## src/rtl/keypad_pkg.sv

```systemverilog
// Shared types and helpers for the 4x4 keypad scanner.
package keypad_pkg;

  localparam int NUM_ROWS = 4;
  localparam int NUM_COLS = 4;
  localparam logic [NUM_ROWS-1:0] ROWS_IDLE = 4'hF;

  typedef logic [3:0] key_code_t;

  typedef enum logic [1:0] {
    SCAN     = 2'd0,
    DEBOUNCE = 2'd1,
    HOLD     = 2'd2,
    RELEASE  = 2'd3
  } scan_state_t;

  // One-cold column drive for column index c.
  function automatic logic [NUM_COLS-1:0] col_drive(input logic [1:0] c);
    return ~(4'b0001 << c);
  endfunction

  // Lowest-index row pulled low; only meaningful when some row is low.
  function automatic logic [1:0] lowest_low_row(input logic [NUM_ROWS-1:0] r);
    logic [1:0] idx;
    idx = 2'd0;
    for (int i = NUM_ROWS - 1; i >= 0; i--) begin
      if (!r[i]) idx = 2'(i);
    end
    return idx;
  endfunction

endpackage

```

## src/rtl/keypad_scanner_if.sv

```systemverilog
// Key handoff between the scanner (master) and the key consumer (slave).
interface keypad_scanner_if;
  import keypad_pkg::*;

  key_code_t key_code_o;
  logic      key_valid_o;
  logic      key_ready_i;
  logic      key_held_o;

  modport master (
    output key_code_o,
    output key_valid_o,
    output key_held_o,
    input  key_ready_i
  );

  modport slave (
    input  key_code_o,
    input  key_valid_o,
    input  key_held_o,
    output key_ready_i
  );
endinterface

```

## src/rtl/keypad_row_sync.sv

```systemverilog
// Two-flop synchronizer for asynchronous keypad row inputs.
module keypad_row_sync #(
  parameter int               WIDTH     = 4,
  parameter logic [WIDTH-1:0] RESET_VAL = '1
) (
  input  logic             clk,
  input  logic             rst_n,
  input  logic [WIDTH-1:0] d,
  output logic [WIDTH-1:0] q
);

  logic [WIDTH-1:0] meta;

  always_ff @(posedge clk) begin
    if (!rst_n) begin
      meta <= RESET_VAL;
      q    <= RESET_VAL;
    end else begin
      meta <= d;
      q    <= meta;
    end
  end

endmodule

```

## src/rtl/keypad_scanner.sv

```systemverilog
// Column-driving 4x4 keypad scanner with press/release debounce and valid/ready key output.
// Optional row synchronizer enabled by defining KEYPAD_ROW_SYNC_EN.
//
// state    | meaning
// SCAN     | drive column c, sample rows at end of each SCAN_DIV period
// DEBOUNCE | column held, rows must match captured pattern for DEB_CYCLES
// HOLD     | key accepted, waiting for all rows to go high
// RELEASE  | rows high, must stay high for DEB_CYCLES before moving on
module keypad_scanner
  import keypad_pkg::*;
#(
  parameter int SCAN_DIV   = 1000,
  parameter int DEB_CYCLES = 10000
) (
  input  logic                clk,
  input  logic                rst_n,
  input  logic [NUM_ROWS-1:0] row_i,
  output logic [NUM_COLS-1:0] col_o,
  keypad_scanner_if.master    key_if
);

  localparam int DIV_W = $clog2(SCAN_DIV);
  localparam int DEB_W = $clog2(DEB_CYCLES + 1);
  localparam logic [DIV_W-1:0] DIV_LAST = DIV_W'(SCAN_DIV - 1);
  localparam logic [DEB_W-1:0] DEB_LAST = DEB_W'(DEB_CYCLES - 1);

  logic [NUM_ROWS-1:0] rows;

`ifdef KEYPAD_ROW_SYNC_EN
  keypad_row_sync #(
    .WIDTH     (NUM_ROWS),
    .RESET_VAL (ROWS_IDLE)
  ) u_row_sync (
    .clk   (clk),
    .rst_n (rst_n),
    .d     (row_i),
    .q     (rows)
  );
`else
  assign rows = row_i;
`endif

  scan_state_t         state;
  logic [1:0]          col;
  logic [DIV_W-1:0]    div;
  logic [DEB_W-1:0]    deb;
  logic [NUM_ROWS-1:0] pattern;
  key_code_t           key_code;
  logic                key_valid;
  logic                key_held;

  assign key_if.key_code_o  = key_code;
  assign key_if.key_valid_o = key_valid;
  assign key_if.key_held_o  = key_held;

  always_ff @(posedge clk) begin
    if (!rst_n) begin
      state     <= SCAN;
      col       <= 2'd0;
      col_o     <= 4'b1110;
      div       <= '0;
      deb       <= '0;
      pattern   <= ROWS_IDLE;
      key_code  <= '0;
      key_valid <= 1'b0;
      key_held  <= 1'b0;
    end else begin
      // A key accepted on the same edge overrides this clear below.
      if (key_valid && key_if.key_ready_i) key_valid <= 1'b0;

      case (state)
        SCAN: begin
          if (div == DIV_LAST) begin
            if (rows == ROWS_IDLE) begin
              col   <= col + 2'd1;
              col_o <= col_drive(col + 2'd1);
              div   <= '0;
            end else begin
              pattern <= rows;
              deb     <= '0;
              state   <= DEBOUNCE;
            end
          end else begin
            div <= div + 1'b1;
          end
        end

        DEBOUNCE: begin
          if (rows != pattern) begin
            div   <= '0;
            state <= SCAN;
          end else if (deb == DEB_LAST) begin
            key_code  <= {lowest_low_row(pattern), col};
            key_valid <= 1'b1;
            key_held  <= 1'b1;
            state     <= HOLD;
          end else begin
            deb <= deb + 1'b1;
          end
        end

        HOLD: begin
          if (rows == ROWS_IDLE) begin
            deb   <= '0;
            state <= RELEASE;
          end
        end

        RELEASE: begin
          if (rows != ROWS_IDLE) begin
            state <= HOLD;
          end else if (deb == DEB_LAST) begin
            key_held <= 1'b0;
            col      <= col + 2'd1;
            col_o    <= col_drive(col + 2'd1);
            div      <= '0;
            state    <= SCAN;
          end else begin
            deb <= deb + 1'b1;
          end
        end

        default: state <= SCAN;
      endcase
    end
  end

endmodule
```

## src/flat_wrapper.sv

```systemverilog
// flat-port wrapper written by rule: the top's interface ports become plain ports
module keypad_scanner_flat import keypad_pkg::*;
#(
  parameter int SCAN_DIV   = 1000,
  parameter int DEB_CYCLES = 10000
)
  (clk, rst_n, row_i, col_o, key_if_key_code_o, key_if_key_valid_o, key_if_key_held_o, key_if_key_ready_i);
  keypad_scanner_if key_if_i ();
  input  logic clk;
  input  logic rst_n;
  input  logic [NUM_ROWS-1:0] row_i;
  output logic [NUM_COLS-1:0] col_o;
  output wire logic [$bits(key_if_i.key_code_o)-1:0] key_if_key_code_o;
  output wire logic [$bits(key_if_i.key_valid_o)-1:0] key_if_key_valid_o;
  output wire logic [$bits(key_if_i.key_held_o)-1:0] key_if_key_held_o;
  input wire logic [$bits(key_if_i.key_ready_i)-1:0] key_if_key_ready_i;
  assign key_if_key_code_o = key_if_i.key_code_o;
  assign key_if_key_valid_o = key_if_i.key_valid_o;
  assign key_if_key_held_o = key_if_i.key_held_o;
  assign key_if_i.key_ready_i = key_if_key_ready_i;
  keypad_scanner #(.SCAN_DIV(SCAN_DIV), .DEB_CYCLES(DEB_CYCLES)) u_core (.clk(clk), .rst_n(rst_n), .row_i(row_i), .col_o(col_o), .key_if(key_if_i));
endmodule
```

## config.mk

```make
export PLATFORM = ihp-sg13g2
export DESIGN_NAME = keypad_scanner_flat
export DESIGN_NICKNAME = d
export VERILOG_FILES = /design/src/rtl/keypad_pkg.sv /design/src/rtl/keypad_scanner_if.sv /design/src/rtl/keypad_row_sync.sv /design/src/rtl/keypad_scanner.sv /design/src/flat_wrapper.sv
export SDC_FILE = /design/constraint.sdc
export NUM_CORES = 1
export LEC_CHECK = 0
export BUFFER_PORTS_ARGS = -buffer_cell sg13g2_buf_2
export CAP_MARGIN = 20
export CORE_MARGIN = 18
export CORE_UTILIZATION = 45
export DETAILED_ROUTE_END_ITERATION = 7
export GPL_TIMING_DRIVEN = 0
export PLACE_DENSITY = 0.76
export SLEW_MARGIN = 20
export SYNTH_ARGS = -nofsm -noshare
export SYNTH_HDL_FRONTEND = slang
export SYNTH_SLANG_ARGS = --single-unit
```

## constraint.sdc

```tcl
create_clock -name clk -period 1.53 [get_ports clk]
set_input_delay 0.306 -clock clk [delete_from_list [all_inputs] [get_ports clk]]
set_output_delay 0.306 -clock clk [all_outputs]
set_load 0.05 [all_outputs]
```

# == Word-level counts from Yosys, hierarchy flattened ==
# Cells that the tools add are included.
# Widths: inputs -> output; s select.
# op_classes
addsub,3
eq_ne,20
n_shift,1
n_mux,44
bitwise,3
n_reduce_logical,12
# ops
cell,n
$mux 14,6
$pmux 14 s4,1
$mux 10,5
$mux 2,15
$pmux 10 s3,1
$reduce_and 5->1,5
$mux 4,4
$add 14x1->14 const B,1
$eq 14x14->1 const B,1
$ne 2x1->1 const B,6
$add 10x1->10 const B,1
$eq 10x10->1 const B,1
$mux 1,8
$pmux 2 s4,1
$pmux 4 s2,1
$ne 2x2->1 const B,3
$ne 3x1->1 const B,2
$reduce_and 3->1,2
$eq 2x2->1 const B,2
$eq 4x4->1 const B,1
$ne 4x4->1,1
$ne 4x4->1 const B,1
$not 4->4,1
$pmux 2 s2,1
other kinds (10),12
# word_totals
reg_bits,42
out_inout_bits,10
elab_cells,92

# == Longest topological paths before layout ==
# Gate-level depths: netlist (run 1).
# depth
depth_word,6
mapped_depth,9
mapped_depth_nobuf,6

# == Worst setup path after synthesis (run 1) ==
# No wires, ideal clock.
# synth_timing
path_type,input to register
start,input row_i[0]
end,register u_core.deb[12]
setup_time_ns,0.124
t_arrival_ns,1.324
path_slack_ns,0.082
cell_stages,8
n_path_buf,2
cell_sequence,xor2_1 > nor4_2 > a221oi_1 > buf_1 > or2_1 > buf_1 > a221oi_1 > nor2_1
# synth_via
elab_chain_cells,3
# synth_lines
element,line,text
"start, declared",flat_wrapper.sv:11,input logic [NUM_ROWS-1:0] row_i;
"$eq 4x4->1, or another cell as far along","keypad_scanner.sv:74, keypad_scanner.sv:103",
$ne 2x1->1 (no source line) / $ne 2x2->1 (equally long branches),n/a,
$reduce_and 5->1 (no source line) (*),n/a,
"end signal, assigned",keypad_scanner.sv:98,deb <= deb + 1'b1;
"end signal, assigned",keypad_scanner.sv:119,deb <= deb + 1'b1;
"end, declared",keypad_scanner.sv:46,logic [DEB_W-1:0] deb;
# Every way passes the cells marked *; elsewhere a longest branch is shown, timed or not.
# A chain may end at the register's enable or synchronous reset.

# == Worst setup path in the final report (run 1) ==
# layout_timing
start,register u_core.pattern[3]
end,"register u_core.key_code[0], in the netlist u_core.key_if.key_code_o[0]"
# layout_via
elab_chain_cells,3
# layout_lines
element,line,text
"start, declared",keypad_scanner.sv:47,logic [NUM_ROWS-1:0] pattern;
"start signal, assigned",keypad_scanner.sv:79,pattern <= rows;
$ne 4x4->1,keypad_scanner.sv:89,if (rows != pattern) begin
$not 1->1 (no source line),n/a,
$reduce_and 3->1 (no source line),n/a,
"end signal, assigned",keypad_scanner.sv:93,"key_code <= {lowest_low_row(pattern), col};"
"end, declared",keypad_scanner.sv:48,key_code_t key_code;
# Every way passes these cells.

==> flow_summary.yaml, run 1 <==
final_layout:
  layout_commonest_cell: "tiehi"
  multi_input_area_um2: 2280
  drive_gt1_frac: 0.137
  final_cell_mix: "42 x tiehi, 35 x buf_1, 35 x dfrbpq_1, 31 x nor2_1, 25 x a21oi_1"
  fin_nets: 405
  fillers: 560
  syn_to_final_growth_pct: 21.5
  regArea_um2: 2070
  antenna_cells: 0
global_routing:
  grt_usage: 0.0652
  grt_use_metal4: 0.00566
  grt_use_metal3: 0.0918
  grtUsagemetal2: 0.174
  antenna_found_initial: 0
  overflow: 0
  grt_pass1_vias: 2264
  busiest_layer: "Metal2"
  grt_pass1_wl_um: 13500
  grt_max_degree: 9
cts:
  clk_pin_slew_ns: 0.05
  cts_tree: "done"
  clkSinkCount: 42
  root_buffer: "buf_4"
  htree_levels: 3
  clk_path_buf_depth: 2
  postCtsHoldBufs: 0
  cts_buffers: 9
  clk_latency_ns: 0.23
timing:
  finalSetupViolCount: 0
  hold_slack_ns: 0.276
  drv_fanout: 0
  slew_viol_final: 0
  period_needed_ns: 1.43
  fmax_mhz: 698
  hold_viol_final: 0
  worstMarginPinSlew_ns: 0.373
  fin_setup_tns_ns: 0
  clock_skew_ns: 0.00479
  slew-limit-headroom: 0.851
  finalCritPeriodShare: 0.937
floorplan:
  die_h_um: 136
  die_w_um: 136
  ioPinCount: 17
  start_util: 0.461
  coreArea_um2: 9770
  rows: 26
  die_area_um2: 18500
  tap_cells: 0
drt:
  final_antenna_net_count: 0
  wl_um: 8420
  vias_per_cell: 5.85
  firstDrtPassIters: 4
  routedWlPerCell_um: 20.9
  drc_errors: 0
  vias: 2351
  drt_iter0_drc: 157
hold_path:
  hold_path_startpoint: "key_if_key_ready_i"
  worstHoldPathCells: 3
  whs_endpoint: "u_core.key_if.key_valid_o"
  hp-class: "in2reg"
critical_path:
  critPathRequiredTime_ns: 1.64
  r2r_end: "u_core.key_if.key_code_o[0]"
  reg2reg_depth: 8
  cp.arrival_ns: 1.54
  startpoint: "u_core.pattern[3]"
  worstSetupPathType: "reg2reg"
  reg2reg_slack_ns: 0.1
  endpoint_kind: "flip-flop"
  start_kind: "flip-flop"
  crit_fanout: 7
  crit-reg2reg-launch: "u_core.pattern[3]"
pwr:
  p_int_uw: 1710
  p_leak_uw: 0.290
  power_uw: 2020
  switching_power_uw: 305
  seqPwrFrac: 0.728
  p_comb_frac: 0.036
  p_per_area_nw_per_um2: 370
  netSwitchingFraction: 0.151
  pwr-share-clk: 0.236
  ir_drop_v: 0.00322
logic_synthesis:
  ys_types: 31
  synth.area.mux_share: 0.0448
  synth_area_um2: 4500
  ys_ff_latch: 42
  synth_comb_area_leader: "simple AND/OR/NAND/NOR gates"
  synth.avg_cell_area_um2: 15.2
  synth-xor-area-share: 0.0387
  yosys.area_share.simple: 0.295
  syn_inst: 296
  synth-seq-area-share: 0.457
  synth-compound-area-share: 0.119
  synth-warning-count: 1
placement:
  place.gp.congestion: 0.436
  dpl.hpwl_um: 5880
  numPortBuffers: 15
outcome:
  status: "finished clean"
run:
  max-cap-violations: 0
==> power groups by stage <==
stage	logic [uW]	registers (uW)	clock network (uW)
global route	82.6	1470	546
global placement	59.7	1490	0
CTS	67.7	1470	500
detailed placement	64.7	1490	0
floorplan	38.6	1490	0
finish	73.4	1470	477
==> cell type report <==
cell class                 count  share of cell area
multi-input combinational    223               0.416
inverter                      16              0.0159
clock buffer                   9              0.0239
buffer                        13              0.0189
clock inverter                 6             0.00597
tie                           42              0.0557
timing repair buffer          51              0.0849
sequential                    42               0.379
==> worst max-delay path: stages (launching register included) <==
cell and delay [ns]:
dfrbpq_1 0.22, xor2_1 0.13, nor4_2 0.21, buf_1 0.13
and2_1 0.14, nand3_1 0.09, buf_1 0.15, mux2_1 0.16
and2_1 0.08
==> repair_timing <==
action / in CTS / in global routing
endpoints found under the setup margin: 21 / 31
cloned: 0 / 0
resized for setup: 1 / 21
endpoints found under the hold margin: 0 / 0
pin swaps: 6 / 11
setup buffers: 13 / 14
==> through the flow <==
stage / utilization / worst slack [ns] / std cells / instance area [um2]
6_report: 0.560 / 0.0965 / 402 / 5470
4_1_cts: 0.540 / 0.00305 / 389 / 5270
3_3_place_gp: 0.505 / -0.242 / 352 / 4930
3_5_place_dp: 0.512 / -0.323 / 361 / 5000
2_1_floorplan: - / 0.0819 / 337 / 4800
5_1_grt: 0.560 / -0.0229 / 402 / 5470
==> per-layer routing <==
layer   up-vias  share of wire  wire length (um)
Metal1     1223              -                 -
Metal2     1035           0.53              4470
Metal3       91           0.39              3290
Metal4        2          0.074               623
Metal5        -         0.0037                31
==> worst max path at each step <==
| stage | endpoint | slack [ns] |
|---|---|---|
| after floorplan | u_core.deb[12] | 0.08 |
| after global placement | u_core.div[7] | -0.24 |
| after detailed placement | u_core.div[7] | -0.32 |
| after CTS | u_core.deb[12] | 0.003 |
| after global routing | u_core.col[1] | -0.02 |
| final | u_core.key_if.key_code_o[0] | 0.1 |
==> cell usage after synthesis, drive strengths merged <==
master	number	area share
dfrbpq	42	0.46
nor2	32	0.052
a21oi	26	0.054
nand2	23	0.037
o21ai	21	0.042
inv	16	0.019
nand3	16	0.032
buf	14	0.024
and2	13	0.026
nor3	12	0.026
mux2	11	0.045
nand2b	11	0.022
nor4	11	0.034
nand4	8	0.019
xnor2	8	0.026
nor2b	6	0.012
a221oi	4	0.013
or2	4	0.0081
xor2	4	0.013
and3	3	0.0085
nand3b	3	0.0085
a21o	2	0.0056
a22oi	2	0.0048
and4	2	0.0065
or3	1	0.0028
tiehi	1	0.0016
==> state kept, by name, summed over array words and instances, names as in the netlist <==
signal	flops
u_core.key_if.key_code_o	4
u_core.deb	14
u_core.div	10
u_core.col_o	4
u_core.state	2
u_core.pattern	4
u_core.key_if.key_valid_o	1
u_core.col	2
u_core.key_if.key_held_o	1
==> cell families (layout without fill, tap and decap cells) <==
logic type             count (synthesis)  count (layout)
AND/OR/NAND/NOR                      145             145
AO/OA/AOI/OAI                         55              55
flip-flops                            42              42
buffers and inverters                 30              95
XOR/XNOR                              12              12
multiplexers                          11              11
other                                  1              42
Power figures use the tool's default switching activity.
==> run 2, diff against run 1 <==
- PLACE_DENSITY: 0.76 -> 0.66
- SETUP_SLACK_MARGIN: default -> 0.02
==> flow_summary.yaml, run 2 (same netlist as run 1, synthesis figures left out) <==
hold_path:
  hold_path_startpoint: "key_if_key_ready_i"
  whs_endpoint: "u_core.key_if.key_valid_o"
  hp-class: "in2reg"
  worstHoldPathCells: 3
timing:
  finalSetupViolCount: 0
  fin_setup_tns_ns: 0
  clock_skew_ns: 0.00581
  rsz0062_at_grt: "true"
  drv_fanout: 0
  hold_viol_final: 0
  worstMarginPinSlew_ns: 0.368
  slew-limit-headroom: 0.853
  layout_setup_ws_ns: 0.000670
  period_needed_ns: 1.53
  fmax_mhz: 654
  finalCritPeriodShare: 1.00
  hold_slack_ns: 0.270
  slew_viol_final: 0
pwr:
  p_per_area_nw_per_um2: 369
  power_uw: 2030
  ir_drop_v: 0.00509
  p_leak_uw: 0.285
drt:
  drt-metal2-wl_um: 4510
  drt_iter0_drc: 127
  routedWlPerCell_um: 20.4
  dr_wl_metal4_um: 331
  firstDrtPassIters: 4
  wl_metal3_um: 3310
  wl_um: 8230
  drc_errors: 0
  final_antenna_net_count: 0
  vias: 2276
  vias_per_cell: 5.65
placement:
  place_ws_ns: -0.297
  dpl.hpwl_um: 5680
  place.gp.congestion: 0.436
  numPortBuffers: 15
  dpl_cell_area_um2: 5000
global_routing:
  grt_pass1_wl_um: 12700
  grt_max_degree: 9
  grt_usage: 0.0615
  grt_pass1_vias: 2121
  antenna_found_initial: 0
  overflow: 0
cts:
  clk_path_buf_depth: 2
  clkSinkCount: 42
  root_buffer: "buf_4"
  postCtsHoldBufs: 0
  cts_buffers: 9
  htree_levels: 3
  clk_pin_slew_ns: 0.04
  clk_latency_ns: 0.23
  cts_tree: "done"
critical_path:
  endpoint_kind: "flip-flop"
  max_stage_delay_ns: 0.20
  critPathRequiredTime_ns: 1.64
  reg2reg_depth: 11
  worstSetupPathType: "reg2reg"
  start_kind: "flip-flop"
  r2r_end: "u_core.div[9]"
  reg2reg_slack_ns: 0.0007
  cp.arrival_ns: 1.64
  crit-reg2reg-launch: "u_core.deb[2]"
  crit_path_top_delay_cell: "dfrbpq_2"
  cp_common_cell: "buf_1"
  cp_cell_sequence: "nand4_1 -> buf_4 -> nor4_2 -> buf_2 -> buf_1 -> buf_1 -> buf_1 -> and3_1 -> a22oi_1 -> nand2b_1 -> mux2_1"
  crit_fanout: 6
floorplan:
  tap_cells: 0
  ioPinCount: 17
  die_w_um: 136
  die_area_um2: 18500
  start_util: 0.461
  die_h_um: 136
  rows: 26
  coreArea_um2: 9770
final_layout:
  regMostFlops: "u_core.deb"
  syn_to_final_growth_pct: 22.1
  largest_register_ff_count: 14
  antenna_cells: 0
  reg.largest.list: "u_core.deb x14, u_core.div x10"
  drive_gt1_frac: 0.146
  final_cell_mix: "42 x tiehi, 36 x dfrbpq_1, 35 x buf_1, 32 x nor2_1, 26 x buf_2"
  fin_nets: 406
  final_area_um2: 5490
  layout_commonest_cell: "tiehi"
outcome:
  status: "finished clean"
run:
  max-cap-violations: 0
run 2: worst max path at each step:
stage | endpoint | startpoint
after global routing | u_core.div[9] | u_core.state[0]
after global placement | u_core.div[7] | u_core.state[0]
after floorplan | u_core.deb[12] | row_i[0]
final | u_core.div[9] | u_core.deb[2]
after CTS | u_core.div[7] | u_core.state[0]
after detailed placement | u_core.div[7] | u_core.state[0]
run 2: repair_timing:
item	CTS	global route
gates resized for setup	2	24
pin swaps	7	12
endpoints found under the setup margin	32	30
hold endpoints to repair	0	0
setup buffers	13	14
run 2: final cells by class:
class,count,area (um2)
sequential,42,2070
clock buffer,9,131
multi-input combinational,223,2300
clock inverter,6,32.7
fill,558,4270
tie,42,305
timing repair buffer,51,454
buffer,14,112
inverter,16,87.1
run 2: power breakdown:
part | switching (uW) | internal, uW | total, uW
logic | 50.3 | 20.7 | 71.1
clock network | 259 | 228 | 487
registers | 4.22 | 1460 | 1470
run 2: layer usage:
| layer | vias up | part of all wire | GRT usage |
|---|---|---|---|
| Metal3 | 58 | 0.40 | 0.0936 |
| Metal4 | 4 | 0.040 | 0 |
| Metal5 | - | 0.0078 | 0 |
| Metal2 | 990 | 0.55 | 0.160 |
| Metal1 | 1224 | - | - |
run 2: critical path, delay by kind of cell (launching register included):
kind,cells,cell delay [ns]
AOI/OAI and AO/OA,1,0.11
muxes,1,0.13
DFF,1,0.20
buffers and inverters,5,0.48
and+or+nand+nor,4,0.49
run 2: stage by stage:
stage,std cells,utilization
CTS,389,0.540
global route,403,0.563
detailed placement,361,0.512
floorplan,337,-
finish,403,0.563
global placement,352,0.505
==> run 3, diff against run 2 <==
- ABC_AREA: default -> 1
- BUFFER_PORTS_ARGS: -buffer_cell sg13g2_buf_2 -> default
- DONT_BUFFER_PORTS: default -> 1
- PLACE_DENSITY: 0.66 -> default
==> flow_summary.yaml, run 3 <==
outcome:
  status: "finished clean"
critical_path:
  critPathTopFamily: "simple AND/OR/NAND/NOR gates"
  crit-reg2reg-launch: "u_core.div[6]"
  reg2reg_slack_ns: 0.13
  worst-path-stages: 12
  endpoint_kind: "flip-flop"
  r2r_end: "u_core.deb[9]"
  critPathRequiredTime_ns: 1.64
  cp_cell_sequence: "nand3_1 -> buf_1 -> inv_1 -> nand3_1 -> nand2_2 -> nand2_2 -> nor2_2 -> inv_2 -> buf_4 -> buf_4 -> a22oi_1 -> nor2_1"
  max_stage_delay_ns: 0.21
  reg2reg_depth: 12
  start_kind: "flip-flop"
  worstSetupPathType: "reg2reg"
  cp.arrival_ns: 1.51
  crit_path_top_delay_cell: "dfrbpq_2"
  critPathBufInv: 5
  crit_path_end: "u_core.deb[9]"
  startpoint: "u_core.div[6]"
  crit_fanout: 8
placement:
  place.gp.congestion: 0.475
  dp_cells: 340
  dpl_cell_area_um2: 4530
  dpl.hpwl_um: 5460
  numPortBuffers: 0
global_routing:
  grt_max_degree: 9
  grt_usage: 0.0603
  overflow: 0
  grt_pass1_wl_um: 11800
  grt_pass1_vias: 2036
  antenna_found_initial: 0
floorplan:
  start_util: 0.462
  tap_cells: 0
  coreArea_um2: 9070
  die_w_um: 133
  ioPinCount: 17
  die_h_um: 133
  die_area_um2: 17600
  rows: 25
timing:
  hold_slack_ns: 0.193
  slew_viol_final: 0
  finalCritPeriodShare: 0.915
  worstMarginPinSlew_ns: 0.251
  period_needed_ns: 1.40
  finalSetupViolCount: 0
  hold_viol_final: 0
  rsz0062_at_grt: "false"
  drv_fanout: 0
  fmax_mhz: 714
  slew-limit-headroom: 0.900
  clock_skew_ns: 0.00631
  fin_setup_tns_ns: 0
final_layout:
  largest_register_ff_count: 14
  reg.largest.list: "u_core.deb x14, u_core.div x10"
  final_cell_mix: "42 x nand2_1, 42 x tiehi, 36 x inv_1, 36 x a21oi_1"
  fin_nets: 379
  syn_to_final_growth_pct: 18.3
  drive_gt1_frac: 0.133
  fin_cells: 376
  regMostFlops: "u_core.deb"
  antenna_cells: 0
  final_area_um2: 4960
logic_synthesis:
  synth-warning-count: 1
  yosys-top-cells-count: "46 x nand2_1, 42 x dfrbpq_1, 36 x a21oi_1"
  syn_inst: 294
  synthFlopType: "dfrbpq_1"
  synth.avg_cell_area_um2: 14.3
  ys_ff_latch: 42
  yosysTopAreaCellShare: 0.491
  synth-seq-area-share: 0.491
  ys_top_cells_by_area: "dfrbpq_1 49%, nand2_1 8.0%, a21oi_1 7.8%"
  yosysMostFrequentCell: "nand2_1"
  synth_top_area_cell: "dfrbpq_1"
  synth_area_um2: 4190
  ys_types: 27
cts:
  root_buffer: "buf_4"
  htree_levels: 3
  clk_pin_slew_ns: 0.05
  clkSinkCount: 42
  cts_buffers: 9
  clk_latency_ns: 0.23
  clk_path_buf_depth: 2
  cts_tree: "done"
pwr:
  netSwitchingFraction: 0.235
  seqPwrFrac: 0.591
  p_leak_uw: 0.271
  p_int_uw: 2030
  p_per_area_nw_per_um2: 535
  p_comb_frac: 0.225
  pwr-share-clk: 0.184
  power_uw: 2660
  switching_power_uw: 624
  ir_drop_v: 0.00542
drt:
  vias_per_cell: 5.51
  firstDrtPassIters: 4
  drt_iter0_drc: 137
  routedWlPerCell_um: 19.7
  vias: 2070
  wl_um: 7400
  final_antenna_net_count: 0
  drc_errors: 0
run:
  max-cap-violations: 0
hold_path:
  hp-class: "in2reg"
run 3: cells by family after synthesis:
| group | after synthesis | synth area share |
|---|---|---|
| AOI/OAI and AO/OA | 56 | 0.124 |
| xor gates and xnor gates | 7 | 0.0242 |
| buffers and inverters | 45 | 0.0705 |
| DFF | 42 | 0.491 |
| other | 1 | 0.00173 |
| and+or+nand+nor | 143 | 0.289 |
run 3: worst min-delay path by stage:
stage | from | to | slack, ns | cells after the start
after floorplan | u_core.div[2] | u_core.div[2] | 0.26 | 2
after global placement | u_core.div[2] | u_core.div[2] | 0.28 | 2
after detailed placement | u_core.div[2] | u_core.div[2] | 0.29 | 2
after CTS | row_i[0] | u_core.pattern[0] | 0.18 | 2
after global routing | row_i[1] | u_core.pattern[1] | 0.18 | 2
final | row_i[0] | u_core.pattern[0] | 0.19 | 2
run 3: cell type report:
cell class                      instances  area [um2]
Timing Repair Buffer                   26         245
Multi-Input combinational cell        206        1870
Clock inverter                          6        32.7
Inverter                               38         225
Tie cell                               42         305
Buffer                                  7        81.6
Fill cell                             534        4110
Clock buffer                            9         131
Sequential cell                        42        2070
run 3: per-stage QoR:
stage | worst slack [ns] | utilization
4_1_cts | -0.00857 | 0.521
3_5_place_dp | -0.180 | 0.499
2_1_floorplan | 0.257 | -
6_report | 0.130 | 0.547
3_3_place_gp | 0.0137 | 0.495
5_1_grt | 0.0177 | 0.547
run 3: worst register-to-register path, stage delays in order, from the launching register on:
cell	delay, ns
dfrbpq_2	0.21
nand3_1	0.17
buf_1	0.12
inv_1	0.07
nand3_1	0.11
nand2_2	0.06
nand2_2	0.06
nor2_2	0.11
inv_2	0.06
buf_4	0.08
buf_4	0.10
a22oi_1	0.09
nor2_1	0.04
run 3: per-layer routing:
| layer | track usage | up-vias | wire length, um |
|---|---|---|---|
| Metal1 | - | 1112 | - |
| Metal2 | 0.147 | 909 | 3790 |
| Metal3 | 0.100 | 49 | 3420 |
| Metal4 | 0 | 0 | 191 |
| Metal5 | 0 | - | 0 |
run 3: repair_timing:
item,4_1_cts,5_1_grt
endpoints found under the setup margin,13,26
hold endpoints to repair,0,0
resized for setup,5,23
pin swaps,1,12
setup buffers,3,18
hold buffers,0,0
run 3: power by group through the flow:
stage	combinational (uW)	sequential, uW	clock [uW]
after floorplan	336	1570	0
after global placement	417	1580	0
after detailed placement	440	1580	0
after CTS	470	1560	513
after global routing	647	1570	560
final	597	1570	490
